**src/rtl/alu_pkg.sv**
```systemverilog
// Shared definitions for the ALU share arbiter: op-code values and FSM state encoding.
package alu_pkg;

  localparam logic [2:0] ALU_AND = 3'b000;
  localparam logic [2:0] ALU_OR  = 3'b001;
  localparam logic [2:0] ALU_ADD = 3'b010;
  localparam logic [2:0] ALU_NOR = 3'b100;
  localparam logic [2:0] ALU_SUB = 3'b110;
  localparam logic [2:0] ALU_SLT = 3'b111;

  typedef enum logic [1:0] {
    IDLE = 2'd0,
    EXEC = 2'd1,
    RESP = 2'd2
  } state_e;

endpackage

```
**src/rtl/alu_core.sv**
```systemverilog
// Combinational WIDTH-bit ALU; undefined op codes yield a zero result with err set.
module alu_core
  import alu_pkg::*;
#(
  parameter int WIDTH = 32,
  parameter int OPW   = 3
) (
  input  logic [OPW-1:0]   op_i,
  input  logic [WIDTH-1:0] a_i,
  input  logic [WIDTH-1:0] b_i,
  output logic [WIDTH-1:0] result_o,
  output logic             err_o
);

  always_comb begin
    result_o = '0;
    err_o    = 1'b0;
    case (op_i)
      ALU_AND: result_o = a_i & b_i;
      ALU_OR:  result_o = a_i | b_i;
      ALU_NOR: result_o = ~(a_i | b_i);
      ALU_ADD: result_o = a_i + b_i;
      ALU_SUB: result_o = a_i - b_i;
      ALU_SLT: result_o = {{(WIDTH-1){1'b0}}, ($signed(a_i) < $signed(b_i))};
      default: err_o    = 1'b1;
    endcase
  end

endmodule

```
**src/rtl/alu_share_arbiter.sv**
```systemverilog
// Round-robin share of one ALU between two requesters; operands latched, result
// registered and returned over a valid/ready response port (IDLE -> EXEC -> RESP).
module alu_share_arbiter
  import alu_pkg::*;
#(
  parameter int WIDTH = 32,
  parameter int OPW   = 3
) (
  input  logic             clk,
  input  logic             reset,
  input  logic             req0_valid,
  output logic             req0_ready,
  input  logic [OPW-1:0]   req0_op,
  input  logic [WIDTH-1:0] req0_a,
  input  logic [WIDTH-1:0] req0_b,
  input  logic             req1_valid,
  output logic             req1_ready,
  input  logic [OPW-1:0]   req1_op,
  input  logic [WIDTH-1:0] req1_a,
  input  logic [WIDTH-1:0] req1_b,
  output logic             rsp_valid,
  input  logic             rsp_ready,
  output logic             rsp_id,
  output logic [WIDTH-1:0] rsp_result,
  output logic             rsp_zero,
  output logic             rsp_err
);

  state_e           state_q, state_d;
  logic             last_grant_q, last_grant_d;
  logic [OPW-1:0]   op_q, op_d;
  logic [WIDTH-1:0] a_q, a_d, b_q, b_d;
  logic             id_q, id_d;
  logic             rsp_valid_q, rsp_valid_d;
  logic             rsp_id_q, rsp_id_d;
  logic [WIDTH-1:0] rsp_result_q, rsp_result_d;
  logic             rsp_zero_q, rsp_zero_d;
  logic             rsp_err_q, rsp_err_d;

  logic             grant, accept;
  logic [WIDTH-1:0] alu_result;
  logic             alu_err;

  // Contention flips away from the last served requester; a lone requester always wins.
  assign grant      = (req0_valid && req1_valid) ? ~last_grant_q : req1_valid;
  assign accept     = (state_q == IDLE) && (req0_valid || req1_valid);
  assign req0_ready = accept && !grant;
  assign req1_ready = accept && grant;

  alu_core #(.WIDTH(WIDTH), .OPW(OPW)) u_alu (
    .op_i     (op_q),
    .a_i      (a_q),
    .b_i      (b_q),
    .result_o (alu_result),
    .err_o    (alu_err)
  );

  always_comb begin
    state_d      = state_q;
    last_grant_d = last_grant_q;
    op_d         = op_q;
    a_d          = a_q;
    b_d          = b_q;
    id_d         = id_q;
    rsp_valid_d  = rsp_valid_q;
    rsp_id_d     = rsp_id_q;
    rsp_result_d = rsp_result_q;
    rsp_zero_d   = rsp_zero_q;
    rsp_err_d    = rsp_err_q;
    case (state_q)
      IDLE: if (accept) begin
        op_d    = grant ? req1_op : req0_op;
        a_d     = grant ? req1_a  : req0_a;
        b_d     = grant ? req1_b  : req0_b;
        id_d    = grant;
        state_d = EXEC;
      end
      EXEC: begin
        rsp_valid_d  = 1'b1;
        rsp_id_d     = id_q;
        rsp_result_d = alu_result;
        rsp_zero_d   = (alu_result == '0);
        rsp_err_d    = alu_err;
        state_d      = RESP;
      end
      RESP: if (rsp_ready) begin
        rsp_valid_d  = 1'b0;
        last_grant_d = rsp_id_q;
        state_d      = IDLE;
      end
      default: state_d = IDLE;
    endcase
  end

  // last_grant resets to 1 so requester 0 wins the first tie.
  always_ff @(posedge clk or posedge reset) begin
    if (reset) begin
      state_q      <= IDLE;
      last_grant_q <= 1'b1;
      op_q         <= '0;
      a_q          <= '0;
      b_q          <= '0;
      id_q         <= 1'b0;
      rsp_valid_q  <= 1'b0;
      rsp_id_q     <= 1'b0;
      rsp_result_q <= '0;
      rsp_zero_q   <= 1'b0;
      rsp_err_q    <= 1'b0;
    end else begin
      state_q      <= state_d;
      last_grant_q <= last_grant_d;
      op_q         <= op_d;
      a_q          <= a_d;
      b_q          <= b_d;
      id_q         <= id_d;
      rsp_valid_q  <= rsp_valid_d;
      rsp_id_q     <= rsp_id_d;
      rsp_result_q <= rsp_result_d;
      rsp_zero_q   <= rsp_zero_d;
      rsp_err_q    <= rsp_err_d;
    end
  end

  assign rsp_valid  = rsp_valid_q;
  assign rsp_id     = rsp_id_q;
  assign rsp_result = rsp_result_q;
  assign rsp_zero   = rsp_zero_q;
  assign rsp_err    = rsp_err_q;

endmodule

```
**config.mk**
```make
export PLATFORM = ihp-sg13g2
export DESIGN_NAME = alu_share_arbiter
export DESIGN_NICKNAME = d
export VERILOG_FILES = /design/src/rtl/alu_pkg.sv /design/src/rtl/alu_core.sv /design/src/rtl/alu_share_arbiter.sv
export SDC_FILE = /design/constraint.sdc
export NUM_CORES = 1
export LEC_CHECK = 0
export ABC_AREA = 0
export BUFFER_PORTS_ARGS = -buffer_cell sg13g2_buf_4
export CAP_MARGIN = 20
export CORE_ASPECT_RATIO = 1.2
export CORE_MARGIN = 24
export CORE_UTILIZATION = 40
export CTS_BUF_LIST = sg13g2_buf_4
export DETAILED_ROUTE_END_ITERATION = 6
export GPL_TIMING_DRIVEN = 0
export MAX_ROUTING_LAYER = Metal4
export PLACE_DENSITY = 0.69
export SLEW_MARGIN = 10
export SYNTH_ARGS = -nofsm -noshare
export SYNTH_HDL_FRONTEND = slang
export SYNTH_SLANG_ARGS = --single-unit
```
**constraint.sdc**
```tcl
create_clock -name clk -period 2.6 [get_ports clk]
set_input_delay 0.26 -clock clk [delete_from_list [all_inputs] [get_ports clk]]
set_output_delay 0.26 -clock clk [all_outputs]
set_load 0.005 [all_outputs]
```
**ihp-sg13g2_excerpts/config.mk**
```make
# From ihp-sg13g2/config.mk (excerpt)
# A value set with ?= is a default, which the design's own settings replace.
export DONT_USE_CELLS += \
sg13g2_lgcp_1 \
sg13g2_sighold \
sg13g2_slgcp_1 \
sg13g2_dfrbp_2
export IO_PLACER_V ?= Metal2
export IO_PLACER_H ?= Metal3
export MIN_ROUTING_LAYER    ?= Metal2
export MAX_ROUTING_LAYER    ?= Metal5
```
**ihp-sg13g2_excerpts/tech.lef**
```lef
# From ihp-sg13g2/lef/sg13g2_tech.lef (excerpt)
LAYER Metal2
  TYPE ROUTING ;
  DIRECTION VERTICAL ;
  PITCH 0.48 ;
  WIDTH 0.20 ;
END Metal2
LAYER Metal3
  TYPE ROUTING ;
  DIRECTION HORIZONTAL ;
  PITCH 0.42 ;
  WIDTH 0.20 ;
END Metal3
LAYER Metal4
  TYPE ROUTING ;
  DIRECTION VERTICAL ;
  PITCH 0.48 ;
  WIDTH 0.20 ;
END Metal4
LAYER Metal5
  TYPE ROUTING ;
  DIRECTION HORIZONTAL ;
  PITCH 0.42 ;
  WIDTH 0.20 ;
END Metal5
# From ihp-sg13g2/lef/sg13g2_stdcell.lef (excerpt)
SITE CoreSite
  CLASS CORE ;
  SIZE 0.48 BY 3.78 ;
END CoreSite
```
**ihp-sg13g2_excerpts/setRC.tcl**
```tcl
# From ihp-sg13g2/setRC.tcl (excerpt)
# kohm/um and pF/um, for estimates until the routed wires are extracted.
set_layer_rc -layer Metal2 -resistance 2.53519E-03 -capacitance 1.69121E-04
set_layer_rc -layer Metal3 -resistance 1.54329E-03 -capacitance 1.82832E-04
set_layer_rc -layer Metal4 -resistance 6.31424E-04 -capacitance 1.66454E-04
set_layer_rc -layer Metal5 -resistance 6.84051E-04 -capacitance 8.57431E-05
set_wire_rc -signal -resistance 2.07259E-03 -capacitance 1.73072E-04
set_wire_rc -clock -resistance 2.48603E-03 -capacitance 1.44812E-04
```
**ihp-sg13g2_excerpts/cells.lib**
```liberty
/* Excerpt of the cell library that the flow read, with its values unchanged. It holds, for a
   selection of cell families, the type with the most instances after synthesis. Some cells of the
   worst setup path after layout are included. Some of that path's arcs have their delay table, with
   only the index points near the path's slews and loads. Of an arc's conditions, only those that
   set its delay on the path are kept. Further tables are examples, with their first few index
   points only. Everything else is left out. */
/* ihp-sg13g2/lib/sg13g2_stdcell_typ_1p20V_25C.lib */
library (sg13g2_stdcell_typ_1p20V_25C) {
  delay_model : table_lookup;
  capacitive_load_unit (1,pf);
  leakage_power_unit : "1pW";
  time_unit : "1ns";
  voltage_unit : "1V";
  nom_temperature : 25;
  nom_voltage : 1.2;
  operating_conditions (sg13g2_stdcell_typ_1p20V_25C) {
    process : 1;
    temperature : 25;
    voltage : 1.2;
  }
  lu_table_template (TIMING_DELAY_7x7ds1) {
    variable_1 : input_net_transition;
    variable_2 : total_output_net_capacitance;
  }
  power_lut_template (passive_POWER_7x1ds1) {
    variable_1 : input_transition_time;
  }
  cell (sg13g2_a21o_1) {
    area : 12.7008;
    pin (X) {
      direction : "output";
      function : "((A1*A2)+B1)";
      timing () {
        related_pin : "A1";
        timing_sense : positive_unate;
        timing_type : combinational;
        when : "!B1";
        cell_rise (TIMING_DELAY_7x7ds1) {
          index_1 ("0.0186, 0.0966");
          index_2 ("0.001, 0.0234, 0.039");
          values ( \
            "0.0807687, 0.15146, 0.195473", \
            "0.116643, 0.187459, 0.231451" \
          );
        }
      }
    }
    pin (A1) {
      direction : "input";
      capacitance : 0.00271758;
    }
    pin (A2) {
      direction : "input";
      capacitance : 0.00280734;
    }
    pin (B1) {
      direction : "input";
      capacitance : 0.00263163;
    }
  }
  cell (sg13g2_and4_1) {
    area : 14.5152;
    pin (X) {
      direction : "output";
      function : "(A*B*C*D)";
      timing () {
        related_pin : "A";
        timing_sense : positive_unate;
        timing_type : combinational;
        cell_rise (TIMING_DELAY_7x7ds1) {
          index_1 ("0.0186, 0.0966, 0.174");
          index_2 ("0.001, 0.0234, 0.039");
          values ( \
            "0.113783, 0.19665, 0.242218", \
            "0.14386, 0.227413, 0.2729", \
            "0.168425, 0.252895, 0.298685" \
          );
        }
      }
    }
    pin (A) {
      direction : "input";
      capacitance : 0.00236977;
    }
    pin (B) {
      direction : "input";
      capacitance : 0.00249579;
    }
    pin (C) {
      direction : "input";
      capacitance : 0.00249119;
    }
    pin (D) {
      direction : "input";
      capacitance : 0.00249915;
    }
  }
  cell (sg13g2_buf_1) {
    area : 7.2576;
    cell_leakage_power : 110.317;
    pin (X) {
      direction : "output";
      function : "A";
      timing () {
        related_pin : "A";
        timing_sense : positive_unate;
        timing_type : combinational;
        cell_fall (TIMING_DELAY_7x7ds1) {
          index_1 ("0.0186, 0.0966");
          index_2 ("0.001, 0.0234, 0.039");
          values ( \
            "0.0526983, 0.107891, 0.142774", \
            "0.0854813, 0.142136, 0.177085" \
          );
        }
      }
    }
    pin (A) {
      direction : "input";
      capacitance : 0.00226339;
    }
  }
  cell (sg13g2_dfrbpq_1) {
    area : 48.9888;
    cell_leakage_power : 510.516;
    pin (Q) {
      direction : "output";
      function : "IQ";
    }
    pin (CLK) {
      direction : "input";
      capacitance : 0.00276968;
      internal_power () {
        rise_power (passive_POWER_7x1ds1) {
          index_1 ("0.0186, 0.0966, 0.174");
          values ( \
            "0.0110468, 0.0106605, 0.0106869" \
          );
        }
      }
    }
    pin (D) {
      direction : "input";
      capacitance : 0.00141962;
    }
    pin (RESET_B) {
      direction : "input";
      capacitance : 0.00508666;
    }
    ff (IQ,IQN) {
      clear : "RESET_B'";
      clocked_on : "CLK";
      next_state : "D";
    }
  }
  cell (sg13g2_nand2_1) {
    area : 7.2576;
    cell_leakage_power : 81.2456;
    pin (Y) {
      direction : "output";
      function : "!(A*B)";
    }
    pin (A) {
      direction : "input";
      capacitance : 0.00288593;
    }
    pin (B) {
      direction : "input";
      capacitance : 0.00297812;
    }
  }
  cell (sg13g2_nand4_1) {
    area : 10.8864;
    pin (Y) {
      direction : "output";
      function : "!(A*B*C*D)";
      timing () {
        related_pin : "A";
        timing_sense : negative_unate;
        timing_type : combinational;
        cell_fall (TIMING_DELAY_7x7ds1) {
          index_1 ("0.174, 0.3294");
          index_2 ("0.001, 0.0234");
          values ( \
            "0.101703, 0.302745", \
            "0.128065, 0.362824" \
          );
        }
      }
    }
    pin (A) {
      direction : "input";
      capacitance : 0.00287103;
    }
    pin (B) {
      direction : "input";
      capacitance : 0.00301034;
    }
    pin (C) {
      direction : "input";
      capacitance : 0.00302907;
    }
    pin (D) {
      direction : "input";
      capacitance : 0.00299934;
    }
  }
  cell (sg13g2_nor2_1) {
    area : 7.2576;
    cell_leakage_power : 82.9235;
    pin (Y) {
      direction : "output";
      function : "!(A+B)";
    }
    pin (A) {
      direction : "input";
      capacitance : 0.00304068;
    }
    pin (B) {
      direction : "input";
      capacitance : 0.00291906;
    }
  }
  cell (sg13g2_nor2b_1) {
    area : 9.072;
    pin (Y) {
      direction : "output";
      function : "!(A+!B_N)";
      timing () {
        related_pin : "A";
        timing_sense : negative_unate;
        timing_type : combinational;
        cell_fall (TIMING_DELAY_7x7ds1) {
          index_1 ("0.0186, 0.0966, 0.174");
          index_2 ("0.001, 0.0234");
          values ( \
            "0.0218649, 0.0737125", \
            "0.0430792, 0.119788", \
            "0.0544813, 0.15415" \
          );
        }
      }
    }
    pin (A) {
      direction : "input";
      capacitance : 0.00292348;
    }
    pin (B_N) {
      direction : "input";
      capacitance : 0.00226593;
    }
  }
  cell (sg13g2_o21ai_1) {
    area : 9.072;
    cell_leakage_power : 126.64;
    pin (Y) {
      direction : "output";
      function : "!((A1+A2)*B1)";
      timing () {
        related_pin : "A1";
        timing_sense : negative_unate;
        timing_type : combinational;
        cell_rise (TIMING_DELAY_7x7ds1) {
          index_1 ("0.0186, 0.0966");
          index_2 ("0.001, 0.0234");
          values ( \
            "0.0668415, 0.223627", \
            "0.0953483, 0.256032" \
          );
        }
      }
    }
    pin (A1) {
      direction : "input";
      capacitance : 0.00337155;
    }
    pin (A2) {
      direction : "input";
      capacitance : 0.0033406;
    }
    pin (B1) {
      direction : "input";
      capacitance : 0.00320963;
    }
  }
  cell (sg13g2_or3_1) {
    area : 12.7008;
    pin (X) {
      direction : "output";
      function : "(A+B+C)";
      timing () {
        related_pin : "B";
        timing_sense : positive_unate;
        timing_type : combinational;
        cell_fall (TIMING_DELAY_7x7ds1) {
          index_1 ("0.0186, 0.0966");
          index_2 ("0.001, 0.0234, 0.039");
          values ( \
            "0.128107, 0.203094, 0.240933", \
            "0.156272, 0.231527, 0.269774" \
          );
        }
      }
    }
    pin (A) {
      direction : "input";
      capacitance : 0.00259423;
    }
    pin (B) {
      direction : "input";
      capacitance : 0.00252763;
    }
    pin (C) {
      direction : "input";
      capacitance : 0.00240308;
    }
  }
}
```
# Word-level counts from Yosys, hierarchy flattened
# Index checks and enable logic that the tools add are counted.
[totals] register_bits=107 in_bits=139 word_cells=53
[op_classes] muxes=11 order_cmp=1 bitwise_logic=4 addsub=2 reduce_logical=15 n_eq_ne=9
[op_table] op="case mux 32 bit (6 select lines)" n=1
[op_table] op="two-way mux 32 bit" n=2
[op_table] op="adder 32 bit" n=1
[op_table] op="bitwise AND 32 bit" n=1
[op_table] op="logical NOT 32 bit" n=1
[op_table] op="less-than comparator 32 bit" n=1
[op_table] op="NOT 32 bit" n=1
[op_table] op="bitwise OR 32 bit" n=1
[op_table] op="subtractor 32 bit" n=1
[op_table] op="equality test 3 bit, second input constant" n=3
[op_table] op="AND reduction 2 bit" n=4
[op_table] op="case mux 2 bit (3 select lines)" n=1
[op_table] op="OR reduction 6 bit" n=1
[op_table] op="logical AND 1 bit" n=4
[op_table] op="two-way mux 2 bit" n=2
[op_table] op="!= test 2 bit, second input constant" n=2
[op_table] op="equality test 3 x 1 -> 1 bit, second input constant" n=1
[op_table] op="equality test 3 x 2 -> 1 bit, second input constant" n=1
[op_table] op="logical NOT 3 bit" n=1
[op_table] op="two-way mux 1 bit" n=3
[op_table] op="two-way mux 3 bit" n=1
[op_table] op="equality test 2 x 1 -> 1 bit, second input constant" n=1
[op_table] op="equality test 2 bit, second input constant" n=1
[op_table] op="logical NOT 2 bit" n=1
[op_table] op="5 further kinds" n=5

# Logic depth before layout (Yosys ltp)
[depth] word_depth=4 ltp_mapped=20 depth_no_buf=15

# Hierarchy
# From an unflattened synthesis, not the netlist that was laid out.
[hier_totals] hier_cells=1394 area_unflattened_um2=17701.6
[by_module_without_submodules] mod="alu_share_arbiter" area_per_inst_um2=8928.7 n_inst=1 cells_each=450
[by_module_without_submodules] mod="alu_core" area_per_inst_um2=8772.9 n_inst=1 cells_each=944

# Worst setup path before layout
# Ideal clock, no wire load.
[synth_path] path_kind="reg2reg" startpoint="reg b_q[1]" endpoint="reg rsp_zero_q, in the netlist rsp_zero" setup_slack_ps=-55 synth_period_minus_slack_ps=2655 setup_ps=118 stages_incl_launch_ff=21 arrival_ps=2538 cell_sequence="dfrbpq_1 buf_8 nand2b_2 a221oi_1 o21ai_1 buf_1 a21o_1 buf_4 a221oi_1 nor4_1 o21ai_1 buf_4 nand2_2 a221oi_1 buf_2 a21oi_2 nor3_1 or2_1 mux2_1 a221oi_1 a21o_1"
[synth_between] elab_chain_len=4 word_cells_on_any_way=8 cone_classes="add/sub: 2; order compare: 1; mux: 1; bitwise: 3; reduce/logical: 1"
[synth_rtl] element="start: declaration" line_no="alu_share_arbiter.sv:32" source="logic [WIDTH-1:0] a_q, a_d, b_q, b_d;"
[synth_rtl] element="start signal: assignment" line_no="alu_share_arbiter.sv:102" source="b_q <= '0;"
[synth_rtl] element="start signal: assignment" line_no="alu_share_arbiter.sv:114" source="b_q <= b_d;"
[synth_rtl] element="branches (longest 2 deep; another with subtractor 32 bit)"
[synth_rtl] element="case mux 32 bit (6 select lines) *" line_no="alu_core.sv:18" source="case (op_i)"
[synth_rtl] element="logical NOT 32 bit *" line_no="alu_share_arbiter.sv:82" source="rsp_zero_d = (alu_result == '0);"
[synth_rtl] element="end signal: assignment" line_no="alu_share_arbiter.sv:119" source="rsp_zero_q <= rsp_zero_d;"
[synth_rtl] element="end: declaration" line_no="alu_share_arbiter.sv:37" source="logic rsp_zero_q, rsp_zero_d;"
# Every way passes the cells marked *.
# A chain may end at the register's enable or synchronous reset.

# Worst setup path in the final report
[layout_path] startpoint="reg b_q[13]" endpoint="reg rsp_zero_q, in the netlist rsp_zero"
# The elaborated chain is that of the path after synthesis.

# Cells and area after synthesis, for the excerpt's cell types
[synth_cell_usage] cell_type="o21ai_1" n=230 area_um2=2086.6
[synth_cell_usage] cell_type="nand2_1" n=163 area_um2=1183.0
[synth_cell_usage] cell_type="nor2_1" n=125 area_um2=907.2
[synth_cell_usage] cell_type="buf_1" n=114 area_um2=827.4
[synth_cell_usage] cell_type="dfrbpq_1" n=107 area_um2=5241.8
[synth_cell_usage] cell_type="a21o_1" n=39 area_um2=495.3
[synth_cell_usage] cell_type="nor2b_1" n=29 area_um2=263.1
[synth_cell_usage] cell_type="nand4_1" n=20 area_um2=217.7
[synth_cell_usage] cell_type="and4_1" n=11 area_um2=159.7
[synth_cell_usage] cell_type="or3_1" n=9 area_um2=114.3
[synth_cell_usage] cell_type="types not in the excerpt (25)" n=632 area_um2=6608.5
[synth_cell_usage] cell_type="total" n=1479 area_um2=18104.5

# Worst setup path after layout, arc by arc
# Extracted parasitics: loads include the wires, and delays are computed at the effective capacitance, not at the whole load.
[layout_path_start] path_kind="reg2reg" launch_clk_at_ns=0.3099
[layout_path_arcs] cell_type="dfrbpq_1" arc="CLK -> Q" edges="rise -> rise" input_wire_delay_ns=0.0000 in_slew_ns=0.0537 output_load_pF=0.0035 arc_delay_ns=0.1804
[layout_path_arcs] cell_type="buf_2" arc="A -> X" edges="rise -> rise" input_wire_delay_ns=0.0000 in_slew_ns=0.0260 output_load_pF=0.0110 arc_delay_ns=0.0749
[layout_path_arcs] cell_type="buf_2" arc="A -> X" edges="rise -> rise" input_wire_delay_ns=0.0001 in_slew_ns=0.0334 output_load_pF=0.0363 arc_delay_ns=0.1169
[layout_path_arcs] cell_type="nor2b_1" arc="A -> Y" edges="rise -> fall" input_wire_delay_ns=0.0005 in_slew_ns=0.0829 output_load_pF=0.0162 arc_delay_ns=0.0883
[layout_path_arcs] cell_type="o21ai_1" arc="A1 -> Y" edges="fall -> rise" input_wire_delay_ns=0.0002 in_slew_ns=0.0688 output_load_pF=0.0066 arc_delay_ns=0.1253
[layout_path_arcs] cell_type="o21ai_1" arc="B1 -> Y" edges="rise -> fall" input_wire_delay_ns=0.0001 in_slew_ns=0.1012 output_load_pF=0.0165 arc_delay_ns=0.1315
[layout_path_arcs] cell_type="nor4_2" arc="A -> Y" edges="fall -> rise" input_wire_delay_ns=0.0001 in_slew_ns=0.1274 output_load_pF=0.0209 arc_delay_ns=0.2635
[layout_path_arcs] cell_type="a221oi_1" arc="A1 -> Y" edges="rise -> fall" input_wire_delay_ns=0.0006 in_slew_ns=0.2280 output_load_pF=0.0041 arc_delay_ns=0.1421
[layout_path_arcs] cell_type="buf_2" arc="A -> X" edges="fall -> fall" input_wire_delay_ns=0.0000 in_slew_ns=0.1086 output_load_pF=0.0228 arc_delay_ns=0.1307
[layout_path_arcs] cell_type="nor4_2" arc="A -> Y" edges="fall -> rise" input_wire_delay_ns=0.0004 in_slew_ns=0.0486 output_load_pF=0.0084 arc_delay_ns=0.1657
[layout_path_arcs] cell_type="o21ai_1" arc="A2 -> Y" edges="rise -> fall" input_wire_delay_ns=0.0002 in_slew_ns=0.1408 output_load_pF=0.0082 arc_delay_ns=0.1070
[layout_path_arcs] cell_type="buf_4" arc="A -> X" edges="fall -> fall" input_wire_delay_ns=0.0001 in_slew_ns=0.0731 output_load_pF=0.0190 arc_delay_ns=0.1010
[layout_path_arcs] cell_type="buf_1" arc="A -> X" edges="fall -> fall" input_wire_delay_ns=0.0005 in_slew_ns=0.0302 output_load_pF=0.0104 arc_delay_ns=0.0809
[layout_path_arcs] cell_type="a22oi_1" arc="A2 -> Y" edges="fall -> rise" input_wire_delay_ns=0.0001 in_slew_ns=0.0412 output_load_pF=0.0190 arc_delay_ns=0.1758
[layout_path_arcs] cell_type="buf_1" arc="A -> X" edges="rise -> rise" input_wire_delay_ns=0.0004 in_slew_ns=0.1916 output_load_pF=0.0047 arc_delay_ns=0.1183
[layout_path_arcs] cell_type="nor4_1" arc="C -> Y" edges="rise -> fall" input_wire_delay_ns=0.0000 in_slew_ns=0.0353 output_load_pF=0.0034 arc_delay_ns=0.0415
[layout_path_arcs] cell_type="or3_1" arc="B -> X" edges="fall -> fall" input_wire_delay_ns=0.0000 in_slew_ns=0.0630 output_load_pF=0.0043 arc_delay_ns=0.1552
[layout_path_arcs] cell_type="a221oi_1" arc="B1 -> Y" edges="fall -> rise" input_wire_delay_ns=0.0000 in_slew_ns=0.0374 output_load_pF=0.0115 arc_delay_ns=0.1967
[layout_path_arcs] cell_type="nand4_1" arc="A -> Y" edges="rise -> fall" input_wire_delay_ns=0.0002 in_slew_ns=0.2098 output_load_pF=0.0164 arc_delay_ns=0.2506
[layout_path_arcs] cell_type="nor4_2" arc="C -> Y" edges="fall -> rise" input_wire_delay_ns=0.0004 in_slew_ns=0.2276 output_load_pF=0.0061 arc_delay_ns=0.1715
[layout_path_arcs] cell_type="and4_1" arc="A -> X" edges="rise -> rise" input_wire_delay_ns=0.0001 in_slew_ns=0.1328 output_load_pF=0.0041 arc_delay_ns=0.1671
[layout_path_arcs] cell_type="a21o_1" arc="A1 -> X" edges="rise -> rise" input_wire_delay_ns=0.0000 in_slew_ns=0.0442 output_load_pF=0.0051 arc_delay_ns=0.1055
[layout_path_end] arrival_ns=3.4045 required_ns=2.7935 setup_slack_ns=-0.6110

==> metrics.md <==
| Metric | Value |
|---|---|
| Status | finished, violations left |
| Failing checks | max-fanout violations, negative setup slack |
| Die Width | 242 um |
| DRT iter0 DRCs | 1150 |
| Post-DP HPWL | 49.7 mm |
| Flops & latches, synth | 107 |
| GRT Total Usage | 15.9% |
| Routed length on Metal2 | 26.9 mm |
| Worst Hold Path Cells | 2 |
| Ant diodes | 0 |
| Critical-path cell list | buf_2 -> buf_2 -> nor2b_1 -> o21ai_1 -> o21ai_1 -> nor4_2 -> a221oi_1 -> buf_2 -> nor4_2 -> o21ai_1 -> buf_4 -> buf_1 -> a22oi_1 -> buf_1 -> nor4_1 -> or3_1 -> a221oi_1 -> nand4_1 -> nor4_2 -> and4_1 -> a21o_1 |
| CTS H-tree lvls | 4 |
| Final standard cell count with taps included and fillers excluded | 1887 |
| Share of cells above drive strength 1 | 16.9% |
| Crit path max-delay family | simple AND/OR/NAND/NOR gates |
| Worst-path clk slew | 0.05 ns |
| Routed Wire Length | 61.3 mm |
| N_taps | 0 |
| Max Cap Viol | 0 |
| Nets | 2023 |
| Most area-consuming cells after synthesis | dfrbpq_1 (29%), o21ai_1 (12%), nand2_1 (6.5%), a22oi_1 (5.1%), nor2_1 (5.0%) |
| CTS Root Buffer Type | buf_4 |
| Die Height | 281 um |
| Max stage delay on crit path | 0.26 ns |
| DRC violations left | 0 |
| Hold path start | rsp_ready |
| Leading cell type in the layout, fill and taps excluded | buf_1 |
| Clk buf depth | 2 |
| Global-route wire length before repair | 89.6 mm |
| Type of origin of the critical path | register |
| Synthesized net count | 1618 |
| Hold WC Path Type | in2reg |
| TritonCTS clock tree | done |
| Clock skew | 0.0151 ns |
| Largest net degree at the start of global routing | 17 |
| Critical Path End Type | register |
| Core Area | 44700 um^2 |
| Post-synthesis sequential area ratio | 29.0% |
| Initial antenna violation count | 0 |
| CP Class | reg2reg |
| Clk sinks | 107 |
| Die footprint | 68100 um^2 |
| Worst slew margin | 80.9% |
| Vias in the first global route | 12400 |
| Crit path max fanout | 8 |
| Site Rows | 61 |
| Routed len/inst | 32.5 um |
| WHS Endpoint | state_q[1] |
| Min cycle time layout | 3.21 ns |
| F_max | 311 MHz |
| Data arrival, critical path | 3.40 ns |
| Syn-to-layout area delta | 26.7% |
| First-pass DRT Iterations | 5 |
| # port buffers | 176 |
| Syn Inst Count | 1479 |
| Clock Latency Late Sink | 0.32 ns |
| Syn_area_per_cell | 12.2 um^2 |
| Yosys warns | 1 |
| Top layer in use | Metal4 |
| Starting Density | 40.5% |
| Total gr overflow | 0 |
| Placed insts | 1776 |
| Metal4 WL | 6.29 mm |
| Worst r2r path cells | 21 |
| Crit path depth | 21 |
| Io pins | 177 |
| Commonest non-fill, non-tap cells in the layout | buf_1 (286), o21ai_1 (230), buf_4 (203) |
| Slew @ Worst Pin | 0.480 ns |
| CP bufs+invs | 6 |
| Reg-to-reg slack, setup | -0.61 ns |
| Max-fanout violation count | 1 |
| Routed Antenna Nets | 0 |
| Clock buffer count from CTS | 17 |
| Synth cell types | 35 |
| Routed vias | 12900 |
| Critical R2R Launch | b_q[13] |
| Synth area leader | dfrbpq_1 |
| Fin. max-slew vios | 0 |
| Fill count | 2743 |
| Fin util | 51.3% |
| GPL Wtd Cong | 0.681 |
| Metal3 wire length | 28.1 mm |
| Unrepaired setup endpoints after global routing | true |
| Fin crit share | 124% |
| Final setup fails | 9 |
| FF-to-FF End | rsp_zero |
| Post-route setup slack | -0.611 ns |
| CP max stage cell | nor4_2 |
| Req. time, crit path | 2.79 ns |
| Final hold vios | 0 |
| Detail-routed via count per cell | 6.85 |
| Yosys top cell area share | 29.0% |
| Mapped Area | 18100 um^2 |
[layer usage]
metal / up-vias / global-route usage (%)
Metal1: 6130 / -
Metal2: 5960 / 27.0
Metal3: 842 / 19.0
Metal4: 0 / 0.966
Metal5: - / -
[per-stage QoR]
step                hold slack [ns]  area (um^2)  TNS (ns)  setup slack, ns
CTS                          0.0877        22500     -1.96           -0.496
global route                 0.0580        22900     -4.55           -0.784
floorplan                     0.260        18100   -0.0332          -0.0332
global placement              0.276        20700    -61.09           -0.799
finish                        0.110        22900     -2.71           -0.611
detailed placement            0.280        21600     -6.99            -1.15
[Yosys cell counts]
library cell	number
xnor2_1	25
buf_4	6
inv_1	77
nand4_1	20
nand2_1	163
a22oi_1	85
a21oi_1	94
or3_1	9
a21o_1	39
a221oi_1	47
mux2_1	31
and3_1	7
buf_1	114
a21oi_2	3
nor3_1	36
nand2b_2	1
nor2_2	3
or4_1	10
xor2_1	8
or2_1	13
nor4_1	29
nor2b_1	29
nor4_2	2
dfrbpq_1	107
nand2b_1	33
nor3_2	2
nand3_1	47
nand2_2	2
nand3b_1	6
nor2_1	125
o21ai_1	230
and2_1	34
buf_8	2
and4_1	11
buf_2	29
[state kept, by name (all words and copies together) (netlist names)]
| register | cells |
|---|---|
| rsp_valid | 1 |
| op_q | 3 |
| rsp_zero | 1 |
| b_q | 32 |
| id_q | 1 |
| rsp_err | 1 |
| rsp_id | 1 |
| last_grant_q | 1 |
| a_q | 32 |
| rsp_result | 32 |
| state_q | 2 |
[worst max path at each step]
stage / startpoint / to / slack [ns]
after floorplan: b_q[1] / rsp_zero / -0.03
after global placement: b_q[7] / rsp_zero / -0.80
after detailed placement: a_q[1] / rsp_zero / -1.15
after CTS: b_q[1] / rsp_zero / -0.50
after global routing: a_q[11] / rsp_zero / -0.78
final: b_q[13] / rsp_zero / -0.61
[repair_timing]
| item | in CTS | in global routing |
|---|---|---|
| setup buffers | 61 | 43 |
| resized for setup | 61 | 39 |
| pin swaps | 50 | 52 |
| hold buffers | 0 | 0 |
| endpoints found under the setup margin | 13 | 11 |
[area by class of cell]
cell class                 instances  area, um^2  share of cell area, %
multi-input combinational       1144       11400                   49.8
sequential                       107        5250                   22.9
timing repair buffer             394        4430                   19.3
buffer                           143        1150                   5.02
inverter                          77         423                   1.84
clock buffer                      17         247                   1.08
clock inverter                     5        27.2                  0.119
[cells by family after synthesis]
group           Yosys count  synth area share, %
flops                   107                 29.0
mux                      31                 3.11
compound gates          498                 28.1
simple gates            582                 28.1
xor+xnor                 33                 2.65
buf+inv                 228                 9.08
Power is not shown: default switching activity piles up to over one toggle a cycle in this logic, so the estimate is an artifact.
